`src/rtl/ctrl_pkg.sv`:
```
// ctrl_pkg: opcode, state encodings and decode helpers shared by the control sequencer.
package ctrl_pkg;
  typedef enum logic [2:0] {
    OP_AND   = 3'd0,
    OP_ADDI  = 3'd1,
    OP_XOR   = 3'd2,
    OP_LOAD  = 3'd3,
    OP_STORE = 3'd4,
    OP_JUMP  = 3'd5,
    OP_SUB   = 3'd6,
    OP_SHF   = 3'd7
  } opcode_e;
  typedef logic [2:0] state_t;
  localparam state_t IDLE   = 3'd0;
  localparam state_t FETCH  = 3'd1;
  localparam state_t DECODE = 3'd2;
  localparam state_t EXEC   = 3'd3;
  localparam state_t MEM    = 3'd4;
  localparam state_t WB     = 3'd5;
  localparam state_t DONE   = 3'd6;
  function automatic logic usesImm(input logic [2:0] op);
    return op == OP_ADDI || op == OP_LOAD || op == OP_STORE;
  endfunction
endpackage

```
`src/rtl/ctrl_fsm_if.sv`:
```
// ctrl_fsm_if: fetch, memory and datapath-enable signals of the control sequencer.
interface ctrl_fsm_if #(parameter int OPW = 3, parameter int CNT_W = 16);
  logic start, instrValid, halt, memReady, zero;
  logic [OPW-1:0] opcode;
  logic instrReady, regWrite, memRead, memWrite, aluSrc, branch, jump, pcEn, done, memErr;
  logic [CNT_W-1:0] instrCount;
  modport master(
    input start, instrValid, opcode, halt, memReady, zero,
    output instrReady, regWrite, memRead, memWrite, aluSrc, branch, jump, pcEn, done, memErr, instrCount
  );
  modport slave(
    output start, instrValid, opcode, halt, memReady, zero,
    input instrReady, regWrite, memRead, memWrite, aluSrc, branch, jump, pcEn, done, memErr, instrCount
  );
endinterface

```
`src/rtl/ctrl_mem_wait.sv`:
```
// ctrl_mem_wait: counts MEM cycles and flags a timeout when memReady never arrives.
module ctrl_mem_wait #(parameter int MEM_TIMEOUT = 8) (
  input  logic clk,
  input  logic reset,
  input  logic clr,
  input  logic en,
  input  logic memReady,
  output logic timeout
);
  localparam int W = MEM_TIMEOUT > 1 ? $clog2(MEM_TIMEOUT) : 1;
  logic [W-1:0] waitCnt;
  always_ff @(posedge clk)
    if (reset || clr) waitCnt <= '0;
    else if (en) waitCnt <= waitCnt + 1'b1;
  assign timeout = en && !memReady && waitCnt == W'(MEM_TIMEOUT - 1);
endmodule

```
`src/rtl/ctrl_fsm.sv`:
```
// ctrl_fsm: multi-cycle FETCH/DECODE/EXEC/MEM/WB sequencer driving PC, register file and data memory.
module ctrl_fsm
  import ctrl_pkg::*;
#(
  parameter int OPW = 3,
  parameter int MEM_TIMEOUT = 8,
  parameter int JUMP_COND = 0,
  parameter int CNT_W = 16
) (
  input logic clk,
  input logic reset,
  ctrl_fsm_if.master bus
);
  state_t state, nextState;
  logic [OPW-1:0] irOp;
  logic [CNT_W-1:0] instrCount;
  logic memErr, timeout;
  logic isLoad, isStore, isJump;
  assign isLoad = irOp == OPW'(OP_LOAD);
  assign isStore = irOp == OPW'(OP_STORE);
  assign isJump = irOp == OPW'(OP_JUMP);
  ctrl_mem_wait #(.MEM_TIMEOUT(MEM_TIMEOUT)) memWait (
    .clk(clk),
    .reset(reset),
    .clr(state == EXEC),
    .en(state == MEM),
    .memReady(bus.memReady),
    .timeout(timeout)
  );
  always_comb begin
    nextState = IDLE;
    case (state)
      IDLE:    nextState = bus.start ? FETCH : IDLE;
      FETCH:   nextState = bus.halt ? DONE : bus.instrValid ? DECODE : FETCH;
      DECODE:  nextState = EXEC;
      EXEC:    nextState = isJump ? FETCH : (isLoad || isStore) ? MEM : WB;
      MEM:     nextState = bus.memReady ? (isLoad ? WB : FETCH) : timeout ? DONE : MEM;
      WB:      nextState = FETCH;
      DONE:    nextState = bus.start ? FETCH : DONE;
      default: nextState = IDLE;
    endcase
  end
  assign bus.instrReady = state == FETCH;
  assign bus.aluSrc = (state == DECODE || state == EXEC || state == MEM) && usesImm(3'(irOp));
  assign bus.memRead = state == MEM && isLoad;
  assign bus.memWrite = state == MEM && isStore;
  assign bus.regWrite = state == WB;
  assign bus.branch = state == EXEC && isJump && JUMP_COND != 0;
  assign bus.jump = state == EXEC && isJump && (JUMP_COND == 0 || bus.zero);
  // A STORE retires in MEM itself, so its PC strobe is tied to the memReady cycle.
  assign bus.pcEn = state == WB || (state == EXEC && isJump) || (state == MEM && isStore && bus.memReady);
  assign bus.done = state == DONE;
  assign bus.memErr = memErr;
  assign bus.instrCount = instrCount;
  always_ff @(posedge clk) begin
    if (reset) begin
      state <= IDLE;
      irOp <= '0;
      memErr <= 1'b0;
      instrCount <= '0;
    end else begin
      state <= nextState;
      if (state == FETCH && !bus.halt && bus.instrValid) irOp <= bus.opcode;
      if (timeout) memErr <= 1'b1;
      if (bus.pcEn && !(&instrCount)) instrCount <= instrCount + 1'b1;
    end
  end
endmodule
```
`src/flat_wrapper.sv`:
```
// flat-port wrapper written by rule: the top's interface ports become plain ports
module ctrl_fsm_flat import ctrl_pkg::*;
#(
  parameter int OPW = 3,
  parameter int MEM_TIMEOUT = 8,
  parameter int JUMP_COND = 0,
  parameter int CNT_W = 16
)
  (clk, reset, bus_start, bus_instrValid, bus_opcode, bus_halt, bus_memReady, bus_zero, bus_instrReady, bus_regWrite, bus_memRead, bus_memWrite, bus_aluSrc, bus_branch, bus_jump, bus_pcEn, bus_done, bus_memErr, bus_instrCount);
  ctrl_fsm_if #(.OPW(OPW), .CNT_W(CNT_W)) bus_i ();
  input logic clk;
  input logic reset;
  input wire logic [$bits(bus_i.start)-1:0] bus_start;
  input wire logic [$bits(bus_i.instrValid)-1:0] bus_instrValid;
  input wire logic [$bits(bus_i.opcode)-1:0] bus_opcode;
  input wire logic [$bits(bus_i.halt)-1:0] bus_halt;
  input wire logic [$bits(bus_i.memReady)-1:0] bus_memReady;
  input wire logic [$bits(bus_i.zero)-1:0] bus_zero;
  output wire logic [$bits(bus_i.instrReady)-1:0] bus_instrReady;
  output wire logic [$bits(bus_i.regWrite)-1:0] bus_regWrite;
  output wire logic [$bits(bus_i.memRead)-1:0] bus_memRead;
  output wire logic [$bits(bus_i.memWrite)-1:0] bus_memWrite;
  output wire logic [$bits(bus_i.aluSrc)-1:0] bus_aluSrc;
  output wire logic [$bits(bus_i.branch)-1:0] bus_branch;
  output wire logic [$bits(bus_i.jump)-1:0] bus_jump;
  output wire logic [$bits(bus_i.pcEn)-1:0] bus_pcEn;
  output wire logic [$bits(bus_i.done)-1:0] bus_done;
  output wire logic [$bits(bus_i.memErr)-1:0] bus_memErr;
  output wire logic [$bits(bus_i.instrCount)-1:0] bus_instrCount;
  assign bus_i.start = bus_start;
  assign bus_i.instrValid = bus_instrValid;
  assign bus_i.opcode = bus_opcode;
  assign bus_i.halt = bus_halt;
  assign bus_i.memReady = bus_memReady;
  assign bus_i.zero = bus_zero;
  assign bus_instrReady = bus_i.instrReady;
  assign bus_regWrite = bus_i.regWrite;
  assign bus_memRead = bus_i.memRead;
  assign bus_memWrite = bus_i.memWrite;
  assign bus_aluSrc = bus_i.aluSrc;
  assign bus_branch = bus_i.branch;
  assign bus_jump = bus_i.jump;
  assign bus_pcEn = bus_i.pcEn;
  assign bus_done = bus_i.done;
  assign bus_memErr = bus_i.memErr;
  assign bus_instrCount = bus_i.instrCount;
  ctrl_fsm #(.OPW(OPW), .MEM_TIMEOUT(MEM_TIMEOUT), .JUMP_COND(JUMP_COND), .CNT_W(CNT_W)) u_core (.clk(clk), .reset(reset), .bus(bus_i));
endmodule
```
`config.mk`:
```
export PLATFORM = ihp-sg13g2
export DESIGN_NAME = ctrl_fsm_flat
export DESIGN_NICKNAME = d
export VERILOG_FILES = /design/src/rtl/ctrl_pkg.sv /design/src/rtl/ctrl_fsm_if.sv /design/src/rtl/ctrl_mem_wait.sv /design/src/rtl/ctrl_fsm.sv /design/src/flat_wrapper.sv
export SDC_FILE = /design/constraint.sdc
export NUM_CORES = 1
export LEC_CHECK = 0
export BUFFER_PORTS_ARGS = -buffer_cell sg13g2_buf_4
export CORE_MARGIN = 22
export CORE_UTILIZATION = 24
export DETAILED_ROUTE_END_ITERATION = 16
export MAX_ROUTING_LAYER = Metal4
export PLACE_DENSITY = 0.4
export SLEW_MARGIN = 20
export SYNTH_ARGS = -nofsm -noshare
export SYNTH_HDL_FRONTEND = slang
export SYNTH_SLANG_ARGS = --single-unit
export TNS_END_PERCENT = 30
```
`constraint.sdc`:
```
create_clock -name clk -period 1.3 [get_ports clk]
set_clock_uncertainty 0.1 [all_clocks]
set_input_delay 0.13 -clock clk [delete_from_list [all_inputs] [get_ports clk]]
set_output_delay 0.13 -clock clk [all_outputs]
set_load 0.05 [all_outputs]
```
`ihp-sg13g2_excerpts/config.mk`:
```
# Excerpt of ihp-sg13g2/config.mk
# A value set with ?= is a default, which the design's own settings replace.
export DONT_USE_CELLS += \
sg13g2_lgcp_1 \
sg13g2_sighold \
sg13g2_slgcp_1 \
sg13g2_dfrbp_2
export IO_PLACER_V ?= Metal2
export IO_PLACER_H ?= Metal3
export MIN_ROUTING_LAYER    ?= Metal2
export MAX_ROUTING_LAYER    ?= Metal5
```
`ihp-sg13g2_excerpts/tech.lef`:
```
# Excerpt of ihp-sg13g2/lef/sg13g2_tech.lef
LAYER Metal1
  TYPE ROUTING ;
  DIRECTION HORIZONTAL ;
  PITCH 0.42 ;
  WIDTH 0.16 ;
END Metal1
LAYER Metal2
  TYPE ROUTING ;
  DIRECTION VERTICAL ;
  PITCH 0.48 ;
  WIDTH 0.20 ;
END Metal2
LAYER Metal3
  TYPE ROUTING ;
  DIRECTION HORIZONTAL ;
  PITCH 0.42 ;
  WIDTH 0.20 ;
END Metal3
LAYER Metal4
  TYPE ROUTING ;
  DIRECTION VERTICAL ;
  PITCH 0.48 ;
  WIDTH 0.20 ;
END Metal4
LAYER Metal5
  TYPE ROUTING ;
  DIRECTION HORIZONTAL ;
  PITCH 0.42 ;
  WIDTH 0.20 ;
END Metal5
# Excerpt of ihp-sg13g2/lef/sg13g2_stdcell.lef
SITE CoreSite
  CLASS CORE ;
  SIZE 0.48 BY 3.78 ;
END CoreSite
```
`ihp-sg13g2_excerpts/setRC.tcl`:
```
# Excerpt of ihp-sg13g2/setRC.tcl
# Resistance in kohm and capacitance in pF, per um of wire. Final timing uses extracted values instead.
set_layer_rc -layer Metal2 -resistance 2.53519E-03 -capacitance 1.69121E-04
set_layer_rc -layer Metal3 -resistance 1.54329E-03 -capacitance 1.82832E-04
set_layer_rc -layer Metal4 -resistance 6.31424E-04 -capacitance 1.66454E-04
set_layer_rc -layer Metal5 -resistance 6.84051E-04 -capacitance 8.57431E-05
set_wire_rc -signal -resistance 2.07259E-03 -capacitance 1.73072E-04
set_wire_rc -clock -resistance 2.48603E-03 -capacitance 1.44812E-04
```
`ihp-sg13g2_excerpts/cells.lib`:
```
/* An excerpt, not the whole library; the values are those that the flow read. Cells: for some kinds
   of gate, the type with the most total area after synthesis of the first run. Some cells of the
   worst setup path after layout of the first run are included. Delay tables are given for some arcs
   of that path, cut to the rows and columns near its slews and loads. Everything else is left out.
   */
/* ihp-sg13g2/lib/sg13g2_stdcell_typ_1p20V_25C.lib */
library (sg13g2_stdcell_typ_1p20V_25C) {
  delay_model : table_lookup;
  capacitive_load_unit (1,pf);
  leakage_power_unit : "1pW";
  time_unit : "1ns";
  voltage_unit : "1V";
  input_threshold_pct_fall : 50;
  input_threshold_pct_rise : 50;
  nom_temperature : 25;
  nom_voltage : 1.2;
  output_threshold_pct_fall : 50;
  output_threshold_pct_rise : 50;
  slew_lower_threshold_pct_fall : 20;
  slew_lower_threshold_pct_rise : 20;
  slew_upper_threshold_pct_fall : 80;
  slew_upper_threshold_pct_rise : 80;
  operating_conditions (sg13g2_stdcell_typ_1p20V_25C) {
    process : 1;
    temperature : 25;
    voltage : 1.2;
  }
  lu_table_template (TIMING_DELAY_7x7ds1) {
    variable_1 : input_net_transition;
    variable_2 : total_output_net_capacitance;
  }
  cell (sg13g2_a21oi_1) {
    area : 9.072;
    cell_leakage_power : 114.477;
    pin (Y) {
      direction : "output";
      function : "!((A1*A2)+B1)";
      max_capacitance : 0.3;
      timing () {
        related_pin : "A2";
        timing_sense : negative_unate;
        timing_type : combinational;
        cell_rise (TIMING_DELAY_7x7ds1) {
          index_1 ("0.0186, 0.0966");
          index_2 ("0.001, 0.0234");
          values ( \
            "0.0549455, 0.186451", \
            "0.0831245, 0.219637" \
          );
        }
      }
    }
    pin (A1) {
      direction : "input";
      capacitance : 0.00301392;
      rise_capacitance : 0.00298592;
      fall_capacitance : 0.00304192;
    }
    pin (A2) {
      direction : "input";
      capacitance : 0.00304949;
      rise_capacitance : 0.00309582;
      fall_capacitance : 0.00300316;
    }
    pin (B1) {
      direction : "input";
      capacitance : 0.00287829;
      rise_capacitance : 0.0029488;
      fall_capacitance : 0.00280779;
    }
  }
  cell (sg13g2_buf_8) {
    area : 23.5872;
    pin (X) {
      direction : "output";
      function : "A";
      max_capacitance : 2.4;
      timing () {
        related_pin : "A";
        timing_sense : positive_unate;
        timing_type : combinational;
        cell_fall (TIMING_DELAY_7x7ds1) {
          index_1 ("0.0186, 0.0966");
          index_2 ("0.001, 0.1872, 0.312");
          values ( \
            "0.0630408, 0.128584, 0.164302", \
            "0.100198, 0.166951, 0.202729" \
          );
        }
      }
    }
    pin (A) {
      direction : "input";
      capacitance : 0.00856578;
      rise_capacitance : 0.00870885;
      fall_capacitance : 0.00842272;
    }
  }
  cell (sg13g2_dfrbpq_1) {
    area : 48.9888;
    cell_leakage_power : 510.516;
    pin (Q) {
      direction : "output";
      function : "IQ";
      max_capacitance : 0.3;
    }
    pin (CLK) {
      direction : "input";
      capacitance : 0.00276968;
      rise_capacitance : 0.00296935;
      fall_capacitance : 0.00253673;
    }
    pin (D) {
      direction : "input";
      capacitance : 0.00141962;
      rise_capacitance : 0.00140953;
      fall_capacitance : 0.00142972;
    }
    pin (RESET_B) {
      direction : "input";
      capacitance : 0.00508666;
      rise_capacitance : 0.00509659;
      fall_capacitance : 0.00507838;
    }
    ff (IQ,IQN) {
      clear : "RESET_B'";
      clocked_on : "CLK";
      next_state : "D";
    }
  }
  cell (sg13g2_dfrbpq_2) {
    area : 50.8032;
    pin (Q) {
      direction : "output";
      function : "IQ";
      max_capacitance : 0.6;
      timing () {
        related_pin : "CLK";
        timing_sense : non_unate;
        timing_type : rising_edge;
        cell_fall (TIMING_DELAY_7x7ds1) {
          index_1 ("0.0186, 0.0966");
          index_2 ("0.001, 0.0468");
          values ( \
            "0.166796, 0.229169", \
            "0.204373, 0.266674" \
          );
        }
      }
    }
    pin (CLK) {
      direction : "input";
      capacitance : 0.00277906;
      rise_capacitance : 0.00297907;
      fall_capacitance : 0.00254571;
    }
    pin (D) {
      direction : "input";
      capacitance : 0.00142328;
      rise_capacitance : 0.00141333;
      fall_capacitance : 0.00143324;
    }
    pin (RESET_B) {
      direction : "input";
      capacitance : 0.00513072;
      rise_capacitance : 0.00514108;
      fall_capacitance : 0.00512209;
    }
    ff (IQ,IQN) {
      clear : "RESET_B'";
      clocked_on : "CLK";
      next_state : "D";
    }
  }
  cell (sg13g2_mux2_1) {
    area : 18.144;
    cell_leakage_power : 246.339;
    pin (X) {
      direction : "output";
      function : "(!S*A0)+(S*A1)";
      max_capacitance : 0.3;
    }
    pin (A0) {
      direction : "input";
      capacitance : 0.00278055;
      rise_capacitance : 0.00282301;
      fall_capacitance : 0.00273808;
    }
    pin (A1) {
      direction : "input";
      capacitance : 0.00288461;
      rise_capacitance : 0.0029269;
      fall_capacitance : 0.00284232;
    }
    pin (S) {
      direction : "input";
      capacitance : 0.00505031;
      rise_capacitance : 0.00509659;
      fall_capacitance : 0.00500403;
    }
  }
  cell (sg13g2_nand3b_1) {
    area : 12.7008;
    pin (Y) {
      direction : "output";
      function : "!(!A_N*B*C)";
      max_capacitance : 0.3;
      timing () {
        related_pin : "A_N";
        timing_sense : positive_unate;
        timing_type : combinational;
        cell_fall (TIMING_DELAY_7x7ds1) {
          index_1 ("0.0186, 0.0966");
          index_2 ("0.001, 0.0234");
          values ( \
            "0.0761481, 0.214057", \
            "0.107709, 0.245637" \
          );
        }
      }
    }
    pin (A_N) {
      direction : "input";
      capacitance : 0.00222256;
      rise_capacitance : 0.00225252;
      fall_capacitance : 0.00219259;
    }
    pin (B) {
      direction : "input";
      capacitance : 0.00297309;
      rise_capacitance : 0.00307879;
      fall_capacitance : 0.00286738;
    }
    pin (C) {
      direction : "input";
      capacitance : 0.00298984;
      rise_capacitance : 0.00311115;
      fall_capacitance : 0.00286853;
    }
  }
  cell (sg13g2_nor2_2) {
    area : 10.8864;
    pin (Y) {
      direction : "output";
      function : "!(A+B)";
      max_capacitance : 0.3;
      timing () {
        related_pin : "A";
        timing_sense : negative_unate;
        timing_type : combinational;
        cell_rise (TIMING_DELAY_7x7ds1) {
          index_1 ("0.0966, 0.174, 0.3294");
          index_2 ("0.001, 0.0234");
          values ( \
            "0.0627281, 0.136898", \
            "0.0745904, 0.16073", \
            "0.0886413, 0.198483" \
          );
        }
      }
    }
    pin (A) {
      direction : "input";
      capacitance : 0.00580332;
      rise_capacitance : 0.0057576;
      fall_capacitance : 0.00584904;
    }
    pin (B) {
      direction : "input";
      capacitance : 0.00560432;
      rise_capacitance : 0.00575112;
      fall_capacitance : 0.00545751;
    }
  }
}
```
## The excerpt's cells in the synthesized netlist of the first run

Cells by type:

| cell type | number | total area (um2) |
|---|---|---|
| dfrbpq_1 | 26 | 1273.7 |
| a21oi_1 | 18 | 163.3 |
| mux2_1 | 7 | 127.0 |
| buf_8 | 2 | 47.2 |
| nand3b_1 | 3 | 38.1 |
| nor2_2 | 1 | 10.9 |
| other types (29) | 135 | 1264.6 |
| total | 192 | 2924.7 |

## Worst setup path after layout of the first run, arc by arc

With extracted wires. A load is pins plus wire; the timer also models wire resistance, so a delay can differ from the table's value at that load.

- Path type: reg-to-reg
- Clock arrival at the launching flip-flop: 0.1977 ns

Arcs:

| cell type | arc | edges | input wire delay (ns) | slew at the input (ns) | load capacitance (pF) | arc delay (ns) |
|---|---|---|---|---|---|---|
| dfrbpq_2 | CLK->Q | rise->fall | 0.0000 | 0.0521 | 0.0179 | 0.2059 |
| nand3b_1 | A_N->Y | fall->fall | 0.0002 | 0.0402 | 0.0138 | 0.1638 |
| nor2_2 | A->Y | fall->rise | 0.0002 | 0.1367 | 0.0111 | 0.1052 |
| a21oi_2 | B1->Y | rise->fall | 0.0001 | 0.0746 | 0.0230 | 0.0687 |
| buf_8 | A->X | fall->fall | 0.0005 | 0.0864 | 0.0392 | 0.1086 |
| buf_1 | A->X | fall->fall | 0.0011 | 0.0312 | 0.0214 | 0.1084 |
| or3_1 | B->X | fall->fall | 0.0002 | 0.0744 | 0.0038 | 0.1578 |
| a21oi_1 | A2->Y | fall->rise | 0.0000 | 0.0377 | 0.0024 | 0.0700 |

- Arrival time: 1.1885 ns
- Required time: 1.2729 ns
- Slack: 0.0844 ns

==> impl_metrics.ini, run 1 <==
[die]
fp-row-count = 29
die_y_um = 154
fp.dieW_um = 154
initial_core_util_pct = 24.3
core-area_um2 = 12000
io_pins = 36
taps = 0
dieArea_um2 = 23800

[power_and_ir_drop]
power_frac_comb_pct = 18.3
seqPwrFrac_pct = 63.1
p_clk_share_pct = 18.6
power_leakage_nw = 512
switchingPower_mw = 0.384
p_total_mw = 1.81
max-vdd-ir-drop_v = 0.00399
powerDensity_nw_per_um2 = 448
p_int_mw = 1.42
switching_share_pct = 21.3

[layout]
insertedDiodeCount = 0
drive_above_1_share_pct = 22.8
layout_commonest_cell = buf_4
final_nets = 303
fin_cells = 294
final_cell_mix = buf_4 (39), buf_1 (35), tiehi (26), a21oi_1 (18), dfrbpq_1 (16)
fillers = 837
finish.utilization_pct = 33.5
area_growth_pct = 38.0

[route]
vias_per_cell = 5.22
first_pass_iters = 4
drt_iter0_drc = 76
post_drt_wl_per_cell_um = 21.4
ant_nets = 0
dr_total_vias = 1535
wl_mm = 6.29
drc = 0

[sta]
hold_viol = 0
slew_headroom_pct = 92.1
post-route-period-util_pct = 93.5
rsz0062_at_grt = true
setup_tns_ns = 0
tightest_slew_ns = 0.198
max_freq_ghz = 0.823
fin_ws_ns = 0.0844
setup_viol = 0
drv_fanout = 0
finalMaxSlewViolations = 0
finalCriticalPeriod_ns = 1.22

[placement]
pre_cts_slack_ns = 0.0286
placed_cells = 280
io_buffers = 33
dp_hpwl_mm = 5.08
place_congestion = 0.626

[worst_setup_path]
critical_path_required_ns = 1.27
cp.arrival_ns = 1.19
slowest_stage = dfrbpq_2
path_cells = nand3b_1 -> nor2_2 -> a21oi_2 -> buf_8 -> buf_1 -> or3_1 -> a21oi_1
cp-start-kind = register
critPathKind = register to register
end_kind = register
slowest_delay_ns = 0.21
worstPathMaxFanout = 7

[logic_synthesis]
yosysWarnings = 1
synth_top_area_cell = dfrbpq_1
yosys_register_bits = 26
syn_area_um2 = 2920
yosysUniqueCellTypes = 35
yosysSeqAreaShare_pct = 43.5
yosysTopAreaCellShare_pct = 43.5
synth_cells = 192
synth_area_leaders = dfrbpq_1 (44%), a21oi_1 (5.6%), mux2_1 (4.3%)
syn_avg_cell_area_um2 = 15.2

[clock_network]
clk_latency_ns = 0.20
cts_sinks = 26
cts_made_buffers = 5
cts_tree = built
cts_max_level = 2
ctsLongestPathBuffers = 2
clkTransAtPathRegs_ns = 0.05
cts_root_buffer = buf_4

[global_route]
grt_pass1_vias = 1690
grt_max_degree = 9
track_usage_pct = 5.22
antenna_found_initial = 0
grt_pass1_wl_mm = 10.0
grt-ovfl-total = 0

[run_status]
status = complete, no violations

[hold_path]
hold_class = input pin to register

[flow_run]
max-cap-violations = 0
==> metrics by stage <==
stage,hold WS [ns],instance area [um2]
4_1_cts,0.0755,3980
5_1_grt,0.0837,4040
3_3_place_gp,0.185,3800
2_1_floorplan,0.136,3120
3_5_place_dp,0.190,3800
6_report,0.0879,4040
==> cell type report <==
| type | count | area [um2] | share of cell area [%] |
|---|---|---|---|
| clock buffers | 6 | 79.8 | 1.98 |
| clock inverters | 2 | 10.9 | 0.270 |
| inverters | 11 | 67.1 | 1.66 |
| multi-input cells | 141 | 1460 | 36.2 |
| flip-flops and latches | 26 | 1290 | 32.0 |
| tie cells | 27 | 196 | 4.86 |
| repair buffers | 81 | 931 | 23.1 |
==> critical path: cells and delay by family (launching register included) <==
kind                   cells  cell delay, ns
DFF                        1            0.21
and+or+nand+nor            3            0.43
AOI/OAI and AO/OA          2            0.14
buffers and inverters      2            0.22
==> registers in the layout, summed over array words and instances, names as in the netlist <==
| name | flops |
|---|---|
| u_core.irOp | 3 |
| u_core.bus.instrCount | 16 |
| u_core.memWait.waitCnt | 3 |
| u_core.bus.memErr | 1 |
| u_core.state | 3 |
==> synthesized netlist by cell type (all sizes together) <==
master   n
nand3   10
a21oi   19
and2     2
mux2     7
xnor2    1
a22oi    2
or2      1
nand2   10
and4     4
and3     1
a221oi   5
nand4   10
buf     12
a21o     2
inv     11
tiehi    1
tielo    1
or3      3
or4      1
nand2b  12
nor4     4
o21ai    8
nor2b   14
nand3b   3
nor3     6
dfrbpq  26
nor2    16
==> power by group through the flow <==
stage | combinational, mW | clock (mW) | sequential (mW)
floorplan | 0.212 | 0 | 1.16
global placement | 0.307 | 0 | 1.15
detailed placement | 0.305 | 0 | 1.15
CTS | 0.317 | 0.357 | 1.14
global route | 0.362 | 0.387 | 1.14
finish | 0.330 | 0.337 | 1.14
==> cells by family (layout without fill, tap and decap cells) <==
logic type                after synthesis  in the layout  share of synthesized area (%)
DFF                                    26             26                           43.5
xor gates and xnor gates                1              1                          0.496
buffers and inverters                  23            100                           6.70
muxes                                   7              7                           4.34
and+or+nand+nor                        97             97                           31.8
AOI/OAI and AO/OA                      36             36                           12.7
other                                   2             27                          0.496
==> per-layer routing <==
layer	track usage [%]	vias up	wire [um]
Metal5	-	-	0
Metal1	-	875	-
Metal3	6.03	0	2850
Metal4	0	0	0
Metal2	9.36	660	3440
==> worst paths after layout <==
check | slack (ns) | from | depth (start not counted) | end
hold reg to reg | 0.20 | u_core.bus.memErr$_SDFFE_PP0P_ | 2 | u_core.bus.memErr$_SDFFE_PP0P_
setup reg to reg | 0.08 | u_core.irOp[1]$_SDFFE_PP0P_ | 7 | u_core.bus.instrCount[3]$_SDFFE_PP0P_
hold / removal | 0.09 | bus_halt | 3 | u_core.state[2]$_SDFF_PP0_
setup / recovery | 0.08 | u_core.irOp[1]$_SDFFE_PP0P_ | 7 | u_core.bus.instrCount[3]$_SDFFE_PP0P_
==> timing repair <==
item | CTS | global route
endpoints found under the hold margin | 5 | 0
pin swaps | 0 | 7
setup buffers | 0 | 3
resized for setup | 4 | 8
hold buffers | 4 | 0
endpoints found under the setup margin | 2 | 18
Power figures use the tool's default switching activity.
==> run 2, diff against run 1 <==
ABC_AREA = 1   (was unset)
==> run 2 against run 1 <==
The run now ends with setup timing unresolved. Hold slack worse by 0.051 ns. Count of clock-buffer cells in the layout decreased by 1. Largest power group unchanged. Clock power about the same. Sequential cell count stayed put.
==> impl_metrics.ini, run 2 <==
[worst_setup_path]
cp-start-kind = register
cp.arrival_ns = 1.53
worstPathMaxFanout = 8
end_kind = register
path_cells = nand2_2 -> nor3_2 -> nand4_1 -> nor3_2 -> nand3_1 -> nor3_2 -> nand3_1 -> buf_4 -> buf_4 -> nand2_2 -> nand2_1 -> a21oi_1
slowest_delay_ns = 0.20
crit_path_frequent_cell = nor3_2
critical_path_required_ns = 1.28
path_buf_inv = 2
critPathTopFamily = simple AND/OR/NAND/NOR gates
critPathKind = register to register
slowest_stage = dfrbpq_2

[power_and_ir_drop]
seqPwrFrac_pct = 67.6
power_frac_comb_pct = 12.6
power_leakage_nw = 444
max-vdd-ir-drop_v = 0.00287
p_int_mw = 1.35
powerDensity_nw_per_um2 = 430
p_clk_share_pct = 19.8
switchingPower_mw = 0.334
switching_share_pct = 19.8

[sta]
hold_viol = 0
post-route-period-util_pct = 119
finalCriticalPeriod_ns = 1.55
setup_tns_ns = -3.51
fin_ws_ns = -0.251
finalMaxSlewViolations = 0
setup_viol = 17
drv_fanout = 0
rsz0062_at_grt = true
slew_headroom_pct = 92.8
tightest_slew_ns = 0.181
max_freq_ghz = 0.645

[layout]
drive_above_1_share_pct = 24.0
largest_reg_flops = 16
regMostFlops = u_core.bus.instrCount
finish.utilization_pct = 36.3
fin_cells = 313
layout_commonest_cell = buf_1
insertedDiodeCount = 0
fillers = 744
final_nets = 323
final_cell_mix = buf_1 (49), buf_4 (42), inv_1 (28), tiehi (26)
area_growth_pct = 45.1

[clock_network]
cts_root_buffer = buf_4
clk_latency_ns = 0.20
cts_made_buffers = 5
cts_max_level = 2
cts_sinks = 26
ctsLongestPathBuffers = 2
clkTransAtPathRegs_ns = 0.05
cts_tree = built

[placement]
pre_cts_slack_ns = -0.246
io_buffers = 33
place_congestion = 0.599
dp_hpwl_mm = 4.74
placed_cells = 291

[route]
metal3_length_mm = 2.80
wl_metal4_um = 16
post_drt_wl_per_cell_um = 19.2
wl_mm = 6.00
drc = 0
drt_iter0_drc = 37
wl_metal2_mm = 3.19
dr_total_vias = 1489
ant_nets = 0
vias_per_cell = 4.76
first_pass_iters = 4

[logic_synthesis]
synth_top_area_cell = dfrbpq_1
syn_area_um2 = 2710
yosysSeqAreaShare_pct = 47.1
synth.most_common_cell = nand2_1
ys_top_cells_by_count = nand2_1 (29), nor2_1 (28), inv_1 (27), dfrbpq_1 (26), a21oi_1 (23)
synth_cells = 193
yosysUniqueCellTypes = 25
syn_avg_cell_area_um2 = 14.0
yosysWarnings = 1
synth_area_leaders = dfrbpq_1 (47%), nand2_1 (7.8%), a21oi_1 (7.7%)
yosysTopAreaCellShare_pct = 47.1
yosys_register_bits = 26
synth-main-ff-cell = dfrbpq_1

[die]
core-area_um2 = 10800
initial_core_util_pct = 25.0
taps = 0
dieArea_um2 = 22600
die_y_um = 150
fp.dieW_um = 150
io_pins = 36
fp-row-count = 27

[run_status]
violations = setup timing
status = finished with violations

[global_route]
grt_max_degree = 9
antenna_found_initial = 0
grt_pass1_wl_mm = 9.56
track_usage_pct = 5.39
grt-ovfl-total = 0
grt_pass1_vias = 1612

[flow_run]
max-cap-violations = 0

[hold_path]
hold_class = input pin to register
run 2: path summary, 6_finish.rpt:
check                                        startpoint                                    end  slack [ns]  cells after the start
setup / recovery  u_core.bus.instrCount[0]$_SDFFE_PP0P_  u_core.bus.instrCount[2]$_SDFFE_PP0P_       -0.25                     12
setup reg to reg  u_core.bus.instrCount[0]$_SDFFE_PP0P_  u_core.bus.instrCount[2]$_SDFFE_PP0P_       -0.25                     12
hold reg to reg          u_core.bus.memErr$_SDFFE_PP0P_         u_core.bus.memErr$_SDFFE_PP0P_        0.20                      2
hold / removal                            bus_opcode[0]            u_core.irOp[0]$_SDFFE_PP0P_        0.04                      3
run 2: final cells by class:
class | count | area (um2) | area share (%)
clock inverters | 2 | 10.9 | 0.277
tie cells | 27 | 196 | 4.99
repair buffers | 92 | 983 | 25.0
flip-flops and latches | 26 | 1290 | 32.7
inverters | 29 | 163 | 4.16
clock buffers | 5 | 72.6 | 1.85
multi-input cells | 132 | 1220 | 30.9
run 2: per-stage QoR:
step	instance area (um2)	power, mW	hold WS [ns]
after floorplan	2900	1.27	0.0827
after global placement	3650	1.36	0.195
after detailed placement	3650	1.35	0.193
after CTS	3870	1.70	0.00298
after global routing	3930	1.76	0.0281
final	3930	1.69	0.0373
run 2: power groups by stage:
stage                     sequential (mW)  combinational [mW]  clock [mW]
final                                1.14               0.213       0.334
after global routing                 1.14               0.240       0.379
after CTS                            1.14               0.206       0.353
after detailed placement             1.15               0.202           0
after global placement               1.15               0.205           0
after floorplan                      1.15               0.118           0
run 2: logic make-up (layout without fill, tap and decap cells):
| logic type | after synthesis | in the layout | synth area share, % |
|---|---|---|---|
| simple gates | 93 | 93 | 28.7 |
| compound gates | 35 | 35 | 12.6 |
| buf+inv | 33 | 128 | 8.98 |
| flops | 26 | 26 | 47.1 |
| xor+xnor | 4 | 4 | 2.14 |
| other cells | 2 | 27 | 0.536 |
run 2: worst register-to-register path: cells and delay by family (launching register included):
family,cells,stage delay (ns)
buffers and inverters,2,0.21
flip-flops,1,0.20
AND/OR/NAND/NOR,9,0.87
AO/OA/AOI/OAI,1,0.06
run 2: per-layer routing:
metal	GRT usage [%]	up-vias	part of all wire [%]
Metal1	-	853	-
Metal2	9.13	629	53
Metal3	6.63	7	47
Metal4	0	0	0.27
Metal5	-	-	0
run 2: what timing repair did:
action	CTS	global route
pin swaps	3	6
gates resized for setup	9	7
setup endpoints to repair	18	20
hold endpoints to repair	1	4
hold buffers	1	2
setup buffers	11	2
==> run 3, diff against run 2 <==
ABC_AREA = unset   (was 1)
CORE_ASPECT_RATIO = 1.1   (was unset)
==> run 3 against run 2 <==
The run now ends clean. Sequential share of layout area is 1.6 points lower. Final area is 5.6% higher. Sequential power hardly changed. Clock power is 1% higher. Worst setup slack better by 0.30 ns. Fmax is 24% higher. Critical path type unchanged. Critical endpoint is now u_core.bus.instrCount[12]$_SDFFE_PP0P_. Largest cell class is now multi-input gates.
==> impl_metrics.ini, run 3 (synthesized netlist as in run 1, its figures left out) <==
[run_status]
status = complete, no violations

[sta]
max_freq_ghz = 0.800
finalMaxSlewViolations = 0
finalCriticalPeriod_ns = 1.25
setup_viol = 0
rsz0062_at_grt = true
slew_headroom_pct = 93.3
hold_viol = 0
fin_ws_ns = 0.0495
setup_tns_ns = 0
post-route-period-util_pct = 96.2
drv_fanout = 0
tightest_slew_ns = 0.169

[worst_setup_path]
slowest_stage = dfrbpq_2
cp.arrival_ns = 1.23
critPathTopFamily = simple AND/OR/NAND/NOR gates
path_cells = nand3b_1 -> nor2_2 -> a21oi_2 -> buf_2 -> nor4_2 -> buf_2 -> mux2_1
cp-start-kind = register
slowest_delay_ns = 0.21
end_kind = register
worstPathMaxFanout = 4
path_buf_inv = 2
critPathKind = register to register
critical_path_required_ns = 1.28
crit_path_frequent_cell = buf_2

[layout]
layout_commonest_cell = buf_1
regMostFlops = u_core.bus.instrCount
post-route-cell-area_um2 = 4150
area_growth_pct = 41.8
fillers = 824
drive_above_1_share_pct = 23.1
final_cell_mix = buf_1 (47), buf_4 (39), tiehi (26), a21oi_1 (18), dfrbpq_1 (16)
final_nets = 317
insertedDiodeCount = 0
largest_reg_flops = 16
multi_input_area_um2 = 1470
register_area_um2 = 1290
finish.utilization_pct = 34.8

[clock_network]
ctsLongestPathBuffers = 2
cts_root_buffer = buf_4
cts_max_level = 2
cts_made_buffers = 5
clkTransAtPathRegs_ns = 0.05
cts_tree = built
clk_latency_ns = 0.19
cts_sinks = 26

[route]
drt_iter0_drc = 68
drc = 0
first_pass_iters = 4
ant_nets = 0
post_drt_wl_per_cell_um = 21.3
vias_per_cell = 5.24
wl_mm = 6.56
dr_total_vias = 1614

[power_and_ir_drop]
seqPwrFrac_pct = 62.4
p_int_mw = 1.43
p_clk_share_pct = 18.6
power_frac_comb_pct = 19.0
power_leakage_nw = 499
p_total_mw = 1.83
max-vdd-ir-drop_v = 0.00218
switchingPower_mw = 0.392
powerDensity_nw_per_um2 = 441
switching_share_pct = 21.5

[die]
core-area_um2 = 11900
fp.dieW_um = 149
die_y_um = 160
taps = 0
initial_core_util_pct = 24.5
io_pins = 36
fp-row-count = 30
dieArea_um2 = 23800

[placement]
io_buffers = 33
dpl-instance-area_um2 = 3820
pre_cts_slack_ns = 0.0301
dp_hpwl_mm = 5.23
place_congestion = 0.603

[global_route]
track_usage_pct = 5.32
grt-ovfl-total = 0
grt_pass1_wl_mm = 10.5
antenna_found_initial = 0
grt_pass1_vias = 1748
grt_max_degree = 9

[hold_path]
hold_class = input pin to register

[flow_run]
max-cap-violations = 0
[run 3: cell count changes in the layout (fill, tap and decap cells not counted), moves of 6 or more]
cell,previous run,this run
nor2b_1,2,12
inv_1,28,11
mux2_1,0,7
nand4_1,1,10
nand2_1,25,8
nand2_2,9,2
nor2_1,25,14
nand2b_1,4,12
buf_2,2,8
[run 3: tightest hold or removal path, cell delays in order]
cell	delay (ns)
buf_4	0.06
a221oi_1	0.11
nor3_1	0.05
[run 3: final timing paths]
kind,from,end,slack (ns),cells after the start
min reg2reg,u_core.bus.memErr$_SDFFE_PP0P_,u_core.bus.memErr$_SDFFE_PP0P_,0.20,2
min,bus_halt,u_core.state[2]$_SDFF_PP0_,0.09,3
max,u_core.irOp[1]$_SDFFE_PP0P_,u_core.bus.instrCount[12]$_SDFFE_PP0P_,0.05,7
max reg2reg,u_core.irOp[1]$_SDFFE_PP0P_,u_core.bus.instrCount[12]$_SDFFE_PP0P_,0.05,7
[run 3: power groups by stage]
stage	Clock [mW]	Combinational (mW)	Sequential (mW)
5_1_grt	0.392	0.378	1.14
6_report	0.339	0.348	1.14
4_1_cts	0.365	0.316	1.14
3_3_place_gp	0	0.300	1.15
3_5_place_dp	0	0.295	1.15
2_1_floorplan	0	0.212	1.16
[run 3: per-stage QoR]
stage / instances / hold WS (ns)
after floorplan: 217 / 0.136
after global placement: 286 / 0.185
after detailed placement: 286 / 0.192
after CTS: 301 / 0.0766
after global routing: 308 / 0.0737
final: 308 / 0.0882
[run 3: timing repair]
action | 4_1_cts | 5_1_grt
setup endpoints to repair | 5 | 21
setup buffers | 3 | 7
gates resized for setup | 4 | 18
hold buffers | 4 | 0
pin swaps | 2 | 8
hold endpoints to repair | 4 | 0
[run 3: final cells by class]
cell class / count / area share [%]
inverter: 11 / 1.62
clock inverter: 2 / 0.262
clock buffer: 6 / 1.92
timing repair buffer: 95 / 25.0
tie: 27 / 4.72
multi-input combinational: 141 / 35.3
sequential: 26 / 31.1
[run 3: metal layers]
layer	share of wire (%)	up-vias	wire length (um)	global-route usage (%)
Metal1	-	903	-	-
Metal2	55	697	3630	9.28
Metal3	43	14	2830	6.29
Metal4	1.6	0	107	0.115
Metal5	0	-	0	-
